The PDK used here is ASAP7 with modified .lib files: the timing, capacitance and power values were changed, while the .lef, .gds and wire RC files are unchanged. All results below are for the modified .lib, and differ from what the original PDK gives.

**src/rtl/weight_mem_arbiter.sv**
```systemverilog
// -----------------------------------------------------------------------------
// weight_mem_arbiter
//
// Shares one single-port weight SRAM among N_REQ engines (0 = UART weight
// loader, 1 = forward-prop, 2 = back-prop). One engine owns the SRAM at a time.
// The owner may hold it across a locked burst. Its accesses go straight to the
// macro. Read data comes back to whichever engine issued the read, even when
// ownership has moved on by the time the data arrives.
//
// Optional build macro:
//   WMA_FIXED_PRIO_EN - when defined, the lowest-index requester always wins
//                       arbitration. When undefined (default), arbitration is
//                       round-robin, starting after the last owner.
//
// Ports:
//   clk, rst     clock, asynchronous active-high reset
//   req[N]       per-requester access request
//   lock[N]      per-requester burst (hold ownership) flag
//   we[N]        per-requester write enable
//   addr, wdata  packed per-requester address / write data
//   gnt[N]       one-hot, access of requester i accepted this cycle
//   rvalid[N]    one-hot, read data for requester i valid this cycle
//   rdata        shared read data bus (zero when no rvalid)
//   mem_*        SRAM macro interface (mem_rdata arrives RD_LAT after a read)
//   busy         ownership held or reads still in flight
// -----------------------------------------------------------------------------
module weight_mem_arbiter #(
  parameter int ADDR_W    = 16,
  parameter int DATA_W    = 16,
  parameter int N_REQ     = 3,
  parameter int RD_LAT    = 2,
  parameter int MAX_BURST = 16
) (
  input  logic                      clk,
  input  logic                      rst,
  input  logic [N_REQ-1:0]          req,
  input  logic [N_REQ-1:0]          lock,
  input  logic [N_REQ-1:0]          we,
  input  logic [N_REQ*ADDR_W-1:0]   addr,
  input  logic [N_REQ*DATA_W-1:0]   wdata,
  output logic [N_REQ-1:0]          gnt,
  output logic [N_REQ-1:0]          rvalid,
  output logic [DATA_W-1:0]         rdata,
  output logic                      mem_en,
  output logic                      mem_we,
  output logic [ADDR_W-1:0]         mem_addr,
  output logic [DATA_W-1:0]         mem_wdata,
  input  logic [DATA_W-1:0]         mem_rdata,
  output logic                      busy
);

  localparam int OW = (N_REQ > 1) ? $clog2(N_REQ) : 1;
  localparam int CW = $clog2(MAX_BURST + 1);
  localparam logic [CW-1:0] BURST_MAX = CW'(MAX_BURST);

  typedef enum logic {ARB, OWN} state_t;

  state_t          r_state;
  state_t          w_stateNext;
  logic [OW-1:0]   r_owner;
  logic [OW-1:0]   w_ownerNext;
  logic [CW-1:0]   r_cnt;
  logic [CW-1:0]   w_cntNext;
  logic [CW-1:0]   w_cntInc;
`ifndef WMA_FIXED_PRIO_EN
  logic [OW-1:0]   r_last;
  logic [OW-1:0]   w_lastNext;
  logic [OW-1:0]   w_cand;
`endif

  logic [OW-1:0]   w_winner;
  logic            w_found;
  logic            w_granted;
  logic            w_others;
  logic            w_forced;
  logic [N_REQ-1:0] w_ownerOh;

  logic [RD_LAT-1:0] r_pipeValid;
  logic [OW-1:0]     r_pipeId [RD_LAT];

  // The current owner as a one-hot mask, used for the grant and to spot any
  // competing requests during a burst.
  always_comb begin
    w_ownerOh = N_REQ'(1) << r_owner;
    w_granted = (r_state == OWN) && req[r_owner];
    w_others  = |(req & ~w_ownerOh);
  end

  // Pick the arbitration winner. Round-robin rotates the search start to just
  // after the previous owner, so a requester that keeps asking cannot starve
  // the others. The fixed-priority build simply takes the lowest index.
  always_comb begin
    w_winner = '0;
    w_found  = 1'b0;
`ifdef WMA_FIXED_PRIO_EN
    for (int i = 0; i < N_REQ; i++) begin
      if (!w_found && req[i]) begin
        w_found  = 1'b1;
        w_winner = OW'(i);
      end
    end
`else
    w_cand = '0;
    for (int k = 1; k <= N_REQ; k++) begin
      w_cand = OW'((int'(r_last) + k) % N_REQ);
      if (!w_found && req[w_cand]) begin
        w_found  = 1'b1;
        w_winner = w_cand;
      end
    end
`endif
  end

  // Next-state logic. A granted access bumps the burst count, which saturates.
  // The forced release compares against the count after this access. That way
  // a locked owner gets exactly MAX_BURST beats before a waiting requester
  // takes over. Dropping lock releases the SRAM whether or not this cycle
  // carried an access.
  always_comb begin
    w_stateNext = r_state;
    w_ownerNext = r_owner;
    w_cntNext   = r_cnt;
    w_cntInc    = r_cnt;
    w_forced    = 1'b0;
`ifndef WMA_FIXED_PRIO_EN
    w_lastNext  = r_last;
`endif
    case (r_state)
      ARB: begin
        if (w_found) begin
          w_stateNext = OWN;
          w_ownerNext = w_winner;
          w_cntNext   = '0;
        end
      end
      OWN: begin
        if (w_granted && (r_cnt != BURST_MAX)) begin
          w_cntInc = r_cnt + CW'(1);
        end
        w_forced = (w_cntInc == BURST_MAX) && w_others;
        if (!lock[r_owner] || w_forced) begin
          w_stateNext = ARB;
          w_cntNext   = '0;
`ifndef WMA_FIXED_PRIO_EN
          w_lastNext  = r_owner;
`endif
        end else begin
          w_cntNext = w_cntInc;
        end
      end
      default: begin
        w_stateNext = ARB;
      end
    endcase
  end

  // Arbitration state register.
  always_ff @(posedge clk or posedge rst) begin
    if (rst) begin
      r_state <= ARB;
      r_owner <= '0;
      r_cnt   <= '0;
`ifndef WMA_FIXED_PRIO_EN
      r_last  <= OW'(N_REQ - 1);
`endif
    end else begin
      r_state <= w_stateNext;
      r_owner <= w_ownerNext;
      r_cnt   <= w_cntNext;
`ifndef WMA_FIXED_PRIO_EN
      r_last  <= w_lastNext;
`endif
    end
  end

  // Read-return pipe. It tags each granted read with the requester that issued
  // it, so the data reaches that requester even after ownership has changed.
  // Reset empties the pipe, so reads in flight at reset never produce rvalid.
  always_ff @(posedge clk or posedge rst) begin
    if (rst) begin
      for (int i = 0; i < RD_LAT; i++) begin
        r_pipeValid[i] <= 1'b0;
        r_pipeId[i]    <= '0;
      end
    end else begin
      r_pipeValid[0] <= w_granted & ~we[r_owner];
      r_pipeId[0]    <= r_owner;
      for (int i = 1; i < RD_LAT; i++) begin
        r_pipeValid[i] <= r_pipeValid[i-1];
        r_pipeId[i]    <= r_pipeId[i-1];
      end
    end
  end

  // Output drive. The owner's slice goes to the SRAM only while it owns it.
  // Otherwise every SRAM output stays at zero.
  always_comb begin
    gnt       = '0;
    mem_en    = 1'b0;
    mem_we    = 1'b0;
    mem_addr  = '0;
    mem_wdata = '0;
    rvalid    = '0;
    rdata     = '0;
    if (r_state == OWN) begin
      gnt       = w_granted ? w_ownerOh : '0;
      mem_en    = w_granted;
      mem_we    = we[r_owner];
      mem_addr  = addr[r_owner*ADDR_W +: ADDR_W];
      mem_wdata = wdata[r_owner*DATA_W +: DATA_W];
    end
    if (r_pipeValid[RD_LAT-1]) begin
      rvalid = N_REQ'(1) << r_pipeId[RD_LAT-1];
      rdata  = mem_rdata;
    end
    busy = (r_state == OWN) || (|r_pipeValid);
  end

endmodule

```
**config.mk**
```make
export PLATFORM = asap7
export DESIGN_NAME = weight_mem_arbiter
export DESIGN_NICKNAME = d
export VERILOG_FILES = /design/src/rtl/weight_mem_arbiter.sv
export SDC_FILE = /design/constraint.sdc
export NUM_CORES = 1
export LEC_CHECK = 0
export ABC_AREA = 1
export BUFFER_PORTS_ARGS = -buffer_cell BUFx2_ASAP7_75t_R
export CAP_MARGIN = 10
export CORE_MARGIN = 3
export CORE_UTILIZATION = 47
export CORNER = TC
export CTS_BUF_LIST = BUFx4_ASAP7_75t_R BUFx8_ASAP7_75t_R
export DETAILED_ROUTE_END_ITERATION = 7
export PLACE_DENSITY = 0.94
export SLEW_MARGIN = 30
export SYNTH_ARGS = -nofsm -noshare
export SYNTH_HDL_FRONTEND = slang
export SYNTH_SLANG_ARGS = --single-unit
export TC_NLDM_LIB_FILES = /design/modified/asap7sc7p5t_AO_RVT_TT_nldm_211120.lib /design/modified/asap7sc7p5t_INVBUF_RVT_TT_nldm_220122.lib /design/modified/asap7sc7p5t_OA_RVT_TT_nldm_211120.lib /design/modified/asap7sc7p5t_SIMPLE_RVT_TT_nldm_211120.lib /design/modified/asap7sc7p5t_SEQ_RVT_TT_nldm_220123.lib
```
**constraint.sdc**
```tcl
# times in ps, capacitances in fF
create_clock -name clk -period 832 [get_ports clk]
set_clock_uncertainty 15 [all_clocks]
set_input_delay 208 -clock clk [delete_from_list [all_inputs] [get_ports clk]]
set_output_delay 208 -clock clk [all_outputs]
set_load 1 [all_outputs]
```
**asap7_excerpts/config.mk**
```make
# Some lines of asap7/config.mk
# A value set with ?= is a default, which the design's own settings replace.
export DONT_USE_CELLS          = *x1p*_ASAP7* *xp*_ASAP7*
export DONT_USE_CELLS          += SDF* ICG*
export IO_PLACER_H             ?= M4
export IO_PLACER_V             ?= M5
export PLACE_DENSITY ?= 0.60
export MIN_ROUTING_LAYER       ?= M2
export MIN_CLK_ROUTING_LAYER   ?= M4
export MAX_ROUTING_LAYER       ?= M7
```
**asap7_excerpts/tech.lef**
```lef
# Some lines of asap7/lef/asap7_tech_1x_201209.lef
LAYER M2
  TYPE ROUTING ;
  DIRECTION HORIZONTAL ;
  WIDTH 0.018 ;
  PITCH 0.045 0.036 ;
END M2
LAYER M3
  TYPE ROUTING ;
  DIRECTION VERTICAL ;
  PITCH 0.036 ;
  WIDTH 0.018 ;
END M3
LAYER M4
  TYPE ROUTING ;
  DIRECTION HORIZONTAL ;
  PITCH 0.048 ;
  WIDTH 0.024 ;
END M4
LAYER M5
  TYPE ROUTING ;
  DIRECTION VERTICAL ;
  PITCH 0.048 ;
  WIDTH 0.024 ;
END M5
LAYER M6
  TYPE ROUTING ;
  DIRECTION HORIZONTAL ;
  PITCH 0.064 ;
  WIDTH 0.032 ;
END M6
LAYER M7
  TYPE ROUTING ;
  DIRECTION VERTICAL ;
  PITCH 0.064 ;
  WIDTH 0.032 ;
  TYPE ROUTING ;
  DIRECTION VERTICAL ;
END M7
# Some lines of asap7/lef/asap7sc7p5t_28_R_1x_220121a.lef
SITE asap7sc7p5t
  CLASS CORE ;
  SIZE 0.054 BY 0.270 ;
END asap7sc7p5t
```
**asap7_excerpts/setRC.tcl**
```tcl
# Some lines of asap7/setRC.tcl
# Resistance in kohm and capacitance in fF, per um of wire. Final timing uses extracted values instead.
set_layer_rc -layer M2 -resistance 4.62311E-02 -capacitance 1.84542E-01
set_layer_rc -layer M3 -resistance 3.63251E-02 -capacitance 1.53955E-01
set_layer_rc -layer M4 -resistance 2.03083E-02 -capacitance 1.89434E-01
set_layer_rc -layer M5 -resistance 1.93005E-02 -capacitance 1.71593E-01
set_layer_rc -layer M6 -resistance 1.18619E-02 -capacitance 1.76146E-01
set_layer_rc -layer M7 -resistance 1.25311E-02 -capacitance 1.47030E-01
set_wire_rc -signal -resistance 3.23151E-02 -capacitance 1.73323E-01
set_wire_rc -clock -resistance 5.13971E-02 -capacitance 1.44549E-01
```
**asap7_excerpts/modified/cells.lib**
```liberty
/* modified .lib: these are not the original PDK's values */
/* Excerpt of the modified library that the flow read. Cells: for some kinds of gate, the type with
   the most total area after synthesis (run 1). It also covers part of the worst setup path after
   layout (run 1). Delay tables are given for some arcs of that path, cut to the rows and columns
   near its slews and loads. Where several tables fit an arc's edges, the slowest sets its delay;
   tables that set no delay on this path are left out. The other tables are samples, cut to their
   first index points. Units and nominal conditions, the same in each file, are given once. Other
   cells, attributes and tables are omitted. */
/* /design/modified/asap7sc7p5t_AO_RVT_TT_nldm_211120.lib (modified) */
library (asap7sc7p5t_AO_RVT_TT_nldm_211120) {
  delay_model : table_lookup;
  capacitive_load_unit (1,ff);
  leakage_power_unit : "1pW";
  time_unit : "1ps";
  voltage_unit : "1V";
  nom_voltage : 0.7;
  lu_table_template (delay_template_7x7_x1) {
    variable_1 : input_net_transition;
    variable_2 : total_output_net_capacitance;
  }
  power_lut_template (power_template_7x7_x1) {
    variable_1 : input_transition_time;
    variable_2 : total_output_net_capacitance;
  }
  cell (AO21x1_ASAP7_75t_R) {
    area : 0.08748;
    pin (Y) {
      direction : output;
      function : "(A1 * A2) + (B)";
      max_capacitance : 46.08;
      timing () {
        related_pin : "B";
        timing_sense : positive_unate;
        timing_type : combinational;
        when : "(!A1 * A2)";
        cell_fall (delay_template_7x7_x1) {
          index_1 ("5, 10, 20");
          index_2 ("0.72, 1.44");
          values ( \
            "16.8561, 19.3276", \
            "17.8673, 20.339", \
            "19.9401, 22.3954" \
          );
        }
      }
    }
    pin (A1) {
      direction : input;
      capacitance : 0.4337;
    }
    pin (A2) {
      direction : input;
      capacitance : 0.444616;
    }
    pin (B) {
      direction : input;
      capacitance : 0.445175;
    }
  }
  cell (AO22x1_ASAP7_75t_R) {
    area : 0.13122;
    leakage_power () {
      value : 62.5147;
    }
    pin (Y) {
      direction : output;
      function : "(A1 * A2) + (B1 * B2)";
      max_capacitance : 46.08;
      timing () {
        related_pin : "B1";
        timing_sense : positive_unate;
        timing_type : combinational;
        when : "(!A1 * A2 * B2)";
        cell_fall (delay_template_7x7_x1) {
          index_1 ("160, 320");
          index_2 ("0.72, 1.44");
          values ( \
            "46.9471, 50.0028", \
            "61.35, 64.79" \
          );
        }
      }
      internal_power () {
        related_pin : "B2";
        when : "(!A1 * !A2 * B1)";
        rise_power (power_template_7x7_x1) {
          index_1 ("5, 10, 20");
          index_2 ("0.72, 1.44, 2.88");
          values ( \
            "0.0840367, 0.0874808, 0.0907403", \
            "0.0817452, 0.0848378, 0.0881701", \
            "0.0778723, 0.079908, 0.0830031" \
          );
        }
      }
    }
    pin (A1) {
      direction : input;
      capacitance : 0.291163;
    }
    pin (A2) {
      direction : input;
      capacitance : 0.318689;
    }
    pin (B1) {
      direction : input;
      capacitance : 0.309607;
    }
    pin (B2) {
      direction : input;
      capacitance : 0.330285;
    }
  }
}
/* /design/modified/asap7sc7p5t_INVBUF_RVT_TT_nldm_220122.lib (modified) */
library (asap7sc7p5t_INVBUF_RVT_TT_nldm_211120) {
  lu_table_template (delay_template_7x7_x1) {
    variable_1 : input_net_transition;
    variable_2 : total_output_net_capacitance;
  }
  cell (BUFx2_ASAP7_75t_R) {
    area : 0.0729;
    leakage_power () {
      value : 90.0412;
    }
    pin (Y) {
      direction : output;
      function : "A";
      max_capacitance : 92.16;
      timing () {
        related_pin : "A";
        timing_sense : positive_unate;
        timing_type : combinational;
        cell_fall (delay_template_7x7_x1) {
          index_1 ("10, 20");
          index_2 ("1.44, 2.88");
          values ( \
            "26.6037, 30.6566", \
            "31.4613, 35.4012" \
          );
        }
      }
    }
    pin (A) {
      direction : input;
      capacitance : 0.416738;
    }
  }
  cell (INVx1_ASAP7_75t_R) {
    area : 0.04374;
    leakage_power () {
      value : 50.1356;
    }
    pin (Y) {
      direction : output;
      function : "!A";
      max_capacitance : 46.08;
      timing () {
        related_pin : "A";
        timing_sense : negative_unate;
        timing_type : combinational;
        cell_fall (delay_template_7x7_x1) {
          index_1 ("40, 80, 160");
          index_2 ("11.52, 23.04");
          values ( \
            "79.9459, 135.187", \
            "101.374, 156.685", \
            "137.273, 200.392" \
          );
        }
      }
    }
    pin (A) {
      direction : input;
      capacitance : 0.440149;
    }
  }
}
/* /design/modified/asap7sc7p5t_OA_RVT_TT_nldm_211120.lib (modified) */
library (asap7sc7p5t_OA_RVT_TT_nldm_211120) {
  lu_table_template (delay_template_7x7_x1) {
    variable_1 : input_net_transition;
    variable_2 : total_output_net_capacitance;
  }
  cell (OAI21x1_ASAP7_75t_R) {
    area : 0.11664;
    leakage_power () {
      value : 109.266;
    }
    pin (Y) {
      direction : output;
      function : "(!A1 * !A2) + (!B)";
      max_capacitance : 46.08;
      timing () {
        related_pin : "A1";
        timing_sense : negative_unate;
        timing_type : combinational;
        cell_rise (delay_template_7x7_x1) {
          index_1 ("5, 10, 20");
          index_2 ("0.72, 1.44, 2.88");
          values ( \
            "9.91834, 12.6541, 18.0837", \
            "11.3747, 14.1379, 19.6018", \
            "14.3954, 17.3021, 22.7849" \
          );
        }
      }
    }
    pin (A1) {
      direction : input;
      capacitance : 0.94554;
    }
    pin (A2) {
      direction : input;
      capacitance : 0.809622;
    }
    pin (B) {
      direction : input;
      capacitance : 1.06309;
    }
  }
}
/* /design/modified/asap7sc7p5t_SIMPLE_RVT_TT_nldm_211120.lib (modified) */
library (asap7sc7p5t_SIMPLE_RVT_TT_nldm_211120) {
  lu_table_template (delay_template_7x7_x1) {
    variable_1 : input_net_transition;
    variable_2 : total_output_net_capacitance;
  }
  power_lut_template (power_template_7x7_x1) {
    variable_1 : input_transition_time;
    variable_2 : total_output_net_capacitance;
  }
  cell (AND2x2_ASAP7_75t_R) {
    area : 0.08748;
    leakage_power () {
      value : 70.3994;
    }
    pin (Y) {
      direction : output;
      function : "(A * B)";
      max_capacitance : 92.16;
      timing () {
        related_pin : "B";
        timing_sense : positive_unate;
        timing_type : combinational;
        cell_fall (delay_template_7x7_x1) {
          index_1 ("5, 10");
          index_2 ("1.44, 2.88");
          values ( \
            "24.5198, 28.5117", \
            "26.7003, 30.7143" \
          );
        }
      }
      internal_power () {
        related_pin : "B";
        rise_power (power_template_7x7_x1) {
          index_1 ("5, 10");
          index_2 ("1.44, 2.88, 5.76");
          values ( \
            "0.274902, 0.287348, 0.300091", \
            "0.269593, 0.281901, 0.294937" \
          );
        }
      }
    }
    pin (A) {
      direction : input;
      capacitance : 0.483326;
    }
    pin (B) {
      direction : input;
      capacitance : 0.526322;
    }
  }
  cell (NAND2x1_ASAP7_75t_R) {
    area : 0.08748;
    leakage_power () {
      value : 42.8807;
    }
    pin (Y) {
      direction : output;
      function : "(!A) + (!B)";
      max_capacitance : 46.08;
      timing () {
        related_pin : "B";
        timing_sense : negative_unate;
        timing_type : combinational;
        cell_rise (delay_template_7x7_x1) {
          index_1 ("40, 80");
          index_2 ("0.72, 1.44, 2.88, 5.76");
          values ( \
            "23.1087, 29.266, 38.8521, 54.3611", \
            "31.3985, 39.9055, 52.8918, 72.6472" \
          );
        }
      }
    }
    pin (A) {
      direction : input;
      capacitance : 0.950576;
    }
    pin (B) {
      direction : input;
      capacitance : 0.950718;
    }
  }
  cell (NOR2x1_ASAP7_75t_R) {
    area : 0.08748;
    leakage_power () {
      value : 45.1345;
    }
    pin (Y) {
      direction : output;
      function : "(!A * !B)";
      max_capacitance : 46.08;
      timing () {
        related_pin : "A";
        timing_sense : negative_unate;
        timing_type : combinational;
        cell_rise (delay_template_7x7_x1) {
          index_1 ("5, 10");
          index_2 ("0.72, 1.44, 2.88");
          values ( \
            "7.88173, 10.2644, 14.9582", \
            "9.15863, 11.5601, 16.2783" \
          );
        }
      }
    }
    pin (A) {
      direction : input;
      capacitance : 0.841142;
    }
    pin (B) {
      direction : input;
      capacitance : 0.854431;
    }
  }
  cell (OR5x1_ASAP7_75t_R) {
    area : 0.11664;
    leakage_power () {
      value : 35.3382;
    }
    pin (Y) {
      direction : output;
      function : "(A) + (B) + (C) + (D) + (E)";
      max_capacitance : 46.08;
      timing () {
        related_pin : "A";
        timing_sense : positive_unate;
        timing_type : combinational;
        cell_rise (delay_template_7x7_x1) {
          index_1 ("5, 10, 20");
          index_2 ("0.72, 1.44");
          values ( \
            "23.3232, 27.887", \
            "25.7648, 30.2924", \
            "30.4313, 34.9251" \
          );
        }
      }
    }
    pin (A) {
      direction : input;
      capacitance : 0.490828;
    }
    pin (B) {
      direction : input;
      capacitance : 0.446184;
    }
    pin (C) {
      direction : input;
      capacitance : 0.444606;
    }
    pin (D) {
      direction : input;
      capacitance : 0.445204;
    }
    pin (E) {
      direction : input;
      capacitance : 0.480647;
    }
  }
  cell (TIEHIx1_ASAP7_75t_R) {
    area : 0.04374;
    leakage_power () {
      value : 0.47349;
    }
    pin (H) {
      direction : output;
      function : "1";
    }
  }
}
/* /design/modified/asap7sc7p5t_SEQ_RVT_TT_nldm_220123.lib (modified) */
library (asap7sc7p5t_SEQ_RVT_TT_nldm_220123) {
  lu_table_template (delay_template_7x7) {
    variable_1 : input_net_transition;
    variable_2 : total_output_net_capacitance;
  }
  power_lut_template (passive_power_template_7x1) {
    variable_1 : input_transition_time;
  }
  cell (DFFASRHQNx1_ASAP7_75t_R) {
    area : 0.37908;
    leakage_power () {
      value : 222.187;
    }
    pin (QN) {
      direction : output;
      function : "IQN";
      max_capacitance : 46.08;
      timing () {
        related_pin : "CLK";
        timing_sense : non_unate;
        timing_type : rising_edge;
        cell_fall (delay_template_7x7) {
          index_1 ("10, 20, 40");
          index_2 ("11.52, 23.04, 46.08");
          values ( \
            "84.2351, 115.641, 176.457", \
            "86.9608, 118.368, 179.184", \
            "91.5673, 122.95, 183.731" \
          );
        }
      }
    }
    pin (CLK) {
      direction : input;
      capacitance : 0.462899;
      internal_power () {
        when : "(!D * !RESETN * !SETN * !QN)";
        rise_power (passive_power_template_7x1) {
          index_1 ("5, 10");
          values ( \
            "0.323087, 0.319571" \
          );
        }
      }
    }
    pin (D) {
      direction : input;
      capacitance : 0.561679;
    }
    pin (RESETN) {
      direction : input;
      capacitance : 0.73979;
    }
    pin (SETN) {
      direction : input;
      capacitance : 1.07945;
    }
    ff (IQN,IQNN) {
      clear : "!SETN";
      clocked_on : "CLK";
      next_state : "!D";
      preset : "!RESETN";
    }
  }
}
```
The following results are with the modified .lib, not the original.
Word-level counts from Yosys, hierarchy flattened
Cells that the tools add are included.
Operators by class
  add/subtract/negate cells: 4
  divide/modulo/power cells: 3
  order comparisons: 4
  equal/unequal tests: 3
  shift-type cells: 4
  multiplexer cells: 34
  bitwise logic cells: 5
  reduce and logical (&&, ||, !) cells: 14
Operators by type and width (count)
  $mod 32x3->32 const B: 3
  $shiftx 48x7->16: 2
  $mux 16: 3
  $mux 5: 4
  $mux 1: 13
  $bmux 1 s2: 6
  $lt 2x3->1 const B: 4
  $pmux 5 s2: 1
  $mux 3: 3
  $add 2x2->3 const B: 2
  $mux 2: 3
  $shl 1x2->3 const A: 2
  $add 5x1->5 const B: 1
  $eq 5x5->1 const B: 1
  $logic_and 1x1->1: 5
  $ne 5x5->1 const B: 1
  $reduce_and 2->1: 2
  $add 2x1->3 const B: 1
  $and 3x3->3: 1
  $logic_not 1->1: 3
  $not 3->3: 1
  $reduce_or 3->1: 1
  $logic_or 1x1->1: 2
  $ne 2x2->1 const B: 1
  other kinds (4): 5
Storage, ports and cells
  flip-flop bits (word level): 16
  input bits: 123
  logic and storage cells: 78

Depth between registers and ports, before layout
Gate-level depths: netlist (run 1).
  depth after elaboration: 13
  mapped depth: 14

Worst setup path before layout (run 1)
OpenSTA, ideal clock, no wires.
  path type: input -> output
  from: input port req[0]
  to: output port gnt[1]
  arrival time: 334.2 ps
  required time: 609.0 ps
  slack: 274.8 ps
  stages: 6
  buffers on the path: 1
  path through: BUFx2 INVx2 NOR2x1 OAI21x1 AOI21x1 AND2x2
Between the ends
  cells in the longest elaborated chain, start to end: 5
Ends and longest elaborated chain
  start, declared: RTL line 36  | input logic [N_REQ-1:0] req,
  $bmux 1 s2: RTL line 85  | w_granted = (r_state == OWN) && req[r_owner];
  $mux 1 (implied by the code): RTL line 85
  $logic_and 1x1->1: RTL line 85
  $mux 3: RTL line 206  | gnt = w_granted ? w_ownerOh : '0;
  $mux 3: RTL line 205  | if (r_state == OWN) begin
  end, declared: RTL line 41  | output logic [N_REQ-1:0] gnt,
No other way between the ends. The select of a mux whose other input is x is not followed.

Worst setup path after layout (run 1)
  from: register r_owner[0]
  to: output port mem_wdata[4]
Between the ends
  cells in the longest elaborated chain, start to end: 2
Ends and longest elaborated chain
  start, declared: RTL line 60  | logic [OW-1:0] r_owner;
  start signal, assigned: RTL line 168  | r_owner <= w_ownerNext;
  $shiftx 48x7->16: RTL line 210  | mem_wdata = wdata[r_owner*DATA_W +: DATA_W];
  $mux 16: RTL line 205
  end, declared: RTL line 47  | output logic [DATA_W-1:0] mem_wdata,
No other way between the ends.

Use of the excerpt's cells after synthesis (run 1)
Cells by type
  DFFASRHQNx1: count 16, area of all instances 6.065 µm²
  AND2x2: count 53, area of all instances 4.636 µm²
  AO22x1: count 30, area of all instances 3.937 µm²
  AO21x1: count 31, area of all instances 2.712 µm²
  NOR2x1: count 27, area of all instances 2.362 µm²
  BUFx2: count 17, area of all instances 1.239 µm²
  INVx1: count 25, area of all instances 1.094 µm²
  NAND2x1: count 6, area of all instances 0.525 µm²
  OAI21x1: count 3, area of all instances 0.350 µm²
  OR5x1: count 2, area of all instances 0.233 µm²
  TIEHIx1: count 1, area of all instances 0.044 µm²
  other types (16): count 56, area of all instances 7.582 µm²
  all cells: count 267, area of all instances 30.778 µm²

Slew, load and delay along the final worst setup path (run 1)
Extracted parasitics: loads include the wires, and delays are computed at the effective capacitance, not at the whole load.
Start of the path
  path type: register -> output
  clock arrival at the launching flip-flop: 67.6 ps
Arcs
  DFFASRHQNx1: timing arc CLK to QN, edges rise to fall, wire delay to the input 0.0 ps, input slew 26.5 ps, fanout 9, load capacitance 11.72 fF, arc delay 88.2 ps
  NAND2x1: timing arc B to Y, edges fall to rise, wire delay to the input 1.4 ps, input slew 79.7 ps, fanout 3, load capacitance 2.49 fF, arc delay 49.2 ps
  INVx1: timing arc A to Y, edges rise to fall, wire delay to the input 0.1 ps, input slew 55.6 ps, fanout 30, load capacitance 14.32 fF, arc delay 100.2 ps
  AO22x1: timing arc B1 to Y, edges fall to fall, wire delay to the input 3.0 ps, input slew 162.1 ps, fanout 1, load capacitance 0.83 fF, arc delay 47.6 ps
  AO21x1: timing arc B to Y, edges fall to fall, wire delay to the input 0.1 ps, input slew 12.9 ps, fanout 1, load capacitance 0.64 fF, arc delay 18.2 ps
  AND2x2: timing arc B to Y, edges fall to fall, wire delay to the input 0.1 ps, input slew 9.0 ps, fanout 1, load capacitance 0.43 fF, arc delay 23.5 ps
  BUFx2: timing arc A to Y, edges fall to fall, wire delay to the input 0.0 ps, input slew 16.0 ps, fanout 1, load capacitance 2.00 fF, arc delay 30.9 ps
End of the path
  arrival time: 430.4 ps
  required time: 609.0 ps
  slack: 178.6 ps

The following results are with the modified .lib, not the original.
==> flow_summary_export.csv, run 1 <==
group,metric,value,unit
status,status,"finished, final reports clean",
cells_and_area,drive_gt1_share,56.3,%
sta,fmax,1530,MHz
routing,final_antenna_net_count,0,
routing,dr.pass1.iters,4,
setup_path,endpoint_kind,"output pin",
setup_path,r2r_cells,10,
routing,drt_wl_total,1.36,mm
flow_run,drv_cap,0,
setup_path,cpMaxStageDelayCell,"INVx1",
place,dpl.cell_count,500,
cts,cts_root_buffer,"BUFx4",
setup_path,crit_family,"buffers and inverters",
hold_path,hold_path_class,"register to register",
power_and_ir_drop,power,0.292,mW
sta,period_minus_slack,653,ps
sta,hold_viol_final,0,
synthesis,syn_area,30.8,um^2
cts,cts_resized,0,
setup_path,critical_path_depth,6,
routing,drt_iter0_markers,83,
sta,holdWs,26.4,ps
hold_path,holdPathStages,1,
cts,cts_tree,"done",
setup_path,worstSetupPathType,"register to output pin",
floorplanning,num_io_pins,180,
global_routing,grt_use_total,7.98,%
cts,cts_sinks,16,
cts,htreeDepth,1,
place,place_area,44.6,um^2
sta,min_period_over_period,78.5,%
setup_path,critical_path_buf_inv_count,2,
floorplanning,start_util,48.9,%
sta,worstMarginPinSlew,205,ps
synthesis,synth_warnings,1,
synthesis,synthFlopType,"DFFASRHQNx1",
routing,num_vias,3222,
cells_and_area,multi_input_area,21.5,um^2
setup_path,crit_path_max_fanout,30,
synthesis,syn_area_per_cell,0.115,um^2
synthesis,yosysTopAreaCell,"DFFASRHQNx1",
sta,rsz0062_at_grt,"false",
cells_and_area,final_cells,506,
sta,worst_slack,179,ps
place,pre_cts_ws,216,ps
setup_path,crit_required,609,ps
synthesis,synth_top_area_share,19.7,%
floorplanning,die_area,199,um^2
global_routing,grt_overflow_total,0,
cts,clkTransAtPathRegs,26,ps
synthesis,synth.most_common_cell,"AND2x2",
global_routing,grt_pass1_vias,3208,
floorplanning,core-area,63.0,um^2
cells_and_area,nFillCells,358,
sta,setup_viol,0,
synthesis,yosysUniqueCellTypes,27,
power_and_ir_drop,peakVddDrop,1.79,mV
setup_path,slowest_delay,100,ps
cells_and_area,seqCellArea,6.07,um^2
place,io_buffers,179,
place,dpl.hpwl,1.23,mm
synthesis,ys_seq_area_share,19.7,%
cells_and_area,fin_area,45.2,um^2
setup_path,path_cells,"NAND2x1, INVx1, AO22x1, AO21x1, AND2x2, BUFx2",
floorplanning,die_w,14.1,um
cts,cts-buffers-inserted,3,
synthesis,yosys-top-cells-count,"AND2x2, AO21x1, AO22x1",
sta,slew_headroom,36.0,%
global_routing,grt_pass1_wl,1.93,mm
place,place_congestion,0.592,
floorplanning,die_h,14.1,um
global_routing,grt_max_degree,41,
cts,clk_path_buf_depth,2,
sta,drv_slew,0,
synthesis,synthCells,267,
routing,wl_per_cell,2.69,um
setup_path,startpoint_type,"register",
setup_path,worstPathArrival,430,ps
cts,cts_hold_buf,0,
cells_and_area,insertedDiodeCount,0,
routing,vias_per_cell,6.37,
synthesis,synth-seq-cells,16,
cells_and_area,nets,572,
synthesis,synthArstFlopShare,100,%
power_and_ir_drop,p_leak,22.0,nW
cts,postCtsSetupRepairBufs,0,
power_and_ir_drop,power.density,6460,mW/mm^2
cells_and_area,fin_util,71.7,%
cells_and_area,area_growth_syn_to_layout,46.8,%
cts,clk_latency,68,ps
sta,setup-tns-final,0,ps
floorplanning,num_rows,29,
synthesis,synth.area.top_cells,"DFFASRHQNx1, AND2x2, AO22x1",
routing,route.detailed.drc,0,
==> worst paths after layout <==
check | slack [ps] | from | endpoint
min in group asynchronous | 148 | rst | r_cnt[0]$_DFFE_PP0P_
max reg2reg | 406 | r_state$_DFF_PP0_ | r_last[1]$_DFFE_PP1P_
max in group asynchronous | 575 | rst | r_last[1]$_DFFE_PP1P_
max | 179 | r_owner[0]$_DFFE_PP0P_ | mem_wdata[4]
min reg2reg | 26 | r_pipeId[3]$_DFF_PP0_ | r_pipeId[1]$_DFF_PP0_
min | 26 | r_pipeId[3]$_DFF_PP0_ | r_pipeId[1]$_DFF_PP0_
==> placed cells by master, fill, tap and decap left out, drive strengths merged, types with 3 or more instances in the layout <==
master	Yosys	final
AND3	12	12
AND2	53	53
NOR2	29	29
INV	30	31
NAND2	8	8
AO22	30	30
OAI21	3	3
AO221	5	5
NOR3	8	8
AO31	4	4
BUF	19	184
TIEHI	1	16
DFFASRHQN	16	16
AOI21	9	9
AO21	31	31
==> flip-flops by register name, indices dropped and copies added, names as in the netlist <==
name         count
r_owner          2
r_cnt            5
r_pipeId         4
r_state          1
r_pipeValid      2
r_last           2
==> logic make-up after synthesis <==
logic type / after synthesis / share of synthesized area [%]
and+or+nand+nor: 113 / 35.0
other: 1 / 0.142
AOI/OAI and AO/OA: 88 / 35.0
DFF: 16 / 19.7
buffers and inverters: 49 / 10.2
==> area by class of cell <==
| class | count | area share [%] |
|---|---|---|
| repair buffers | 181 | 29.4 |
| flip-flops and latches | 16 | 13.4 |
| well taps | 58 | 3.74 |
| clock inverters | 1 | 0.129 |
| multi-input cells | 201 | 47.6 |
| inverters | 30 | 3.42 |
| clock buffers | 3 | 0.678 |
| tie cells | 16 | 1.55 |
==> per-layer routing <==
layer  part of all wire (%)  wire [um]  track usage [%]  vias up
M7                        0          0                0        -
M5                       15        204             6.66        0
M4                       22        298             7.62      115
M3                       41        558             14.5      298
M2                       22        297             11.3     1546
M1                        -          -                -     1263
M6                        0          0                0        0
==> power breakdown <==
part / switching [mW] / internal (mW)
clock: 0.00729 / 0.00604
combinational: 0.105 / 0.121
sequential: 0.0127 / 0.0390
total: 0.125 / 0.167
Power figures use the tool's default switching activity.
==> inputs of run 2 (changes only) <==
Settings changed: CORE_UTILIZATION 47 to 40, PLACE_DENSITY 0.94 to 0.86.
Clock period 832 ps to 540 ps, I/O delays scaled along.
The following results are with the modified .lib, not the original.
==> flow_summary_export.csv, run 2 (synthesized netlist as in run 1, its figures left out) <==
group,metric,value,unit
status,status,"finished, final reports clean",
cells_and_area,largest_reg_flops,5,
power_and_ir_drop,power.density,9900,mW/mm^2
routing,num_vias,3233,
floorplanning,start_util,42.3,%
setup_path,path_cells,"INVx2, NOR2x1, AO22x1, AO21x1, AND2x2, BUFx2",
power_and_ir_drop,peakVddDrop,2.42,mV
setup_path,slowest_delay,80,ps
routing,vias_per_cell,6.31,
place,dpl.hpwl,1.20,mm
floorplanning,core-area,72.8,um^2
cts,cts_root_buffer,"BUFx4",
sta,hold_viol_final,0,
power_and_ir_drop,p_leak,22.1,nW
cts,cts_tree,"done",
cells_and_area,drive_gt1_share,56.4,%
cells_and_area,final_common_cell,"BUFx2",
setup_path,worstSetupPathType,"register to output pin",
cells_and_area,regMostFlops,"r_cnt",
cells_and_area,fin_area,45.4,um^2
power_and_ir_drop,power,0.450,mW
flow_run,drv_cap,0,
sta,worst_slack,18.6,ps
cts,clk_path_buf_depth,2,
place,io_buffers,179,
cts,htreeDepth,1,
sta,worstMarginPinSlew,174,ps
sta,min_period_over_period,96.6,%
routing,drt_iter0_markers,94,
global_routing,grt_max_degree,39,
global_routing,grt_use_total,7.17,%
sta,drv_slew,0,
place,place_congestion,0.572,
place,place_area,45.0,um^2
sta,setup-tns-final,0,ps
global_routing,grt_overflow_total,0,
cells_and_area,nets,574,
cells_and_area,final_cell_mix,"BUFx2, AND2x2, AO21x1, AO22x1, NOR2x1",
sta,slew_headroom,45.8,%
floorplanning,die_area,218,um^2
cts,cts_resized,0,
routing,route.detailed.drc,0,
cts,cts_hold_buf,0,
sta,period_minus_slack,521,ps
routing,dr.pass1.iters,5,
hold_path,hold_path_class,"register to register",
cells_and_area,reg_top3,"r_cnt: 5 flops, r_pipeId: 4 flops",
cells_and_area,area_growth_syn_to_layout,47.5,%
routing,wl_per_cell,2.62,um
place,pre_cts_ws,71.9,ps
floorplanning,num_rows,31,
cells_and_area,fin_util,62.4,%
routing,drt_wl_total,1.34,mm
setup_path,crit_path_max_fanout,36,
routing,final_antenna_net_count,0,
cells_and_area,insertedDiodeCount,0,
setup_path,endpoint_kind,"output pin",
sta,fmax,1920,MHz
floorplanning,num_io_pins,180,
global_routing,grt_pass1_vias,3225,
setup_path,worstPathArrival,371,ps
cells_and_area,nFillCells,408,
setup_path,crit_required,390,ps
sta,setup_viol,0,
floorplanning,die_w,14.8,um
setup_path,startpoint_type,"register",
setup_path,cpMaxStageDelayCell,"DFFASRHQNx1",
floorplanning,die_h,14.8,um
cts,cts-buffers-inserted,3,
cts,postCtsSetupRepairBufs,0,
cts,cts_sinks,16,
cts,clk_latency,67,ps
global_routing,grt_pass1_wl,1.90,mm
cts,clkTransAtPathRegs,26,ps
sta,rsz0062_at_grt,"false",
[run 2: cell count changes in the layout (fill, tap and decap cells not counted), sizes merged]
cell	delta
BUF	+2
[run 2: per-stage QoR]
step | hold WS [ps] | cells
after floorplan | 26.6 | 282
after global placement | 27.2 | 508
after detailed placement | 27.4 | 508
after CTS | 24.0 | 512
after global routing | 27.0 | 512
final | 24.5 | 512
[run 2: cell type report]
class	count	area, um^2	area share [%]
Sequential cell	16	6.07	13.4
Tie cell	16	0.700	1.54
Inverter	30	1.55	3.40
Multi-Input combinational cell	201	21.5	47.4
Clock inverter	1	0.0583	0.128
Tap cell	62	1.81	3.98
Timing Repair Buffer	183	13.4	29.5
Clock buffer	3	0.306	0.674
[run 2: where the power goes]
group	switching (mW)	leakage [nW]	internal (mW)
Clock	0.0110	0.286	0.00930
Sequential	0.0149	2.01	0.0601
Combinational	0.165	19.8	0.189
[run 2: critical path: cells and delay by family, from the launching register on]
family | cells | cell delay (ps)
buffers and inverters | 2 | 70
DFF | 1 | 80
AOI/OAI and AO/OA | 2 | 57
and+or+nand+nor | 2 | 90
[run 2: final timing paths]
kind | startpoint | endpoint | slack [ps] | cells after the start
worst max-delay path | r_owner[1]$_DFFE_PP0P_ | mem_wdata[13] | 19 | 6
worst min-delay path | r_pipeId[2]$_DFF_PP0_ | r_pipeId[0]$_DFF_PP0_ | 24 | 1
worst max register to register | r_owner[0]$_DFFE_PP0P_ | r_last[0]$_DFFE_PP0P_ | 146 | 13
worst min register to register | r_pipeId[2]$_DFF_PP0_ | r_pipeId[0]$_DFF_PP0_ | 24 | 1
max in group asynchronous | rst | r_cnt[0]$_DFFE_PP0P_ | 339 | 3
min in group asynchronous | rst | r_owner[0]$_DFFE_PP0P_ | 89 | 2
[run 2: layer usage]
metal  part of all wire (%)  wire [um]  GRT usage (%)  vias to the layer above
M2                       26        353           11.3                     1561
M1                        -          -              -                     1267
M6                        0          0              0                        0
M5                       19        257           7.93                        0
M4                       17        228           4.99                      121
M7                        0          0              0                        -
M3                       38        504           11.9                      284
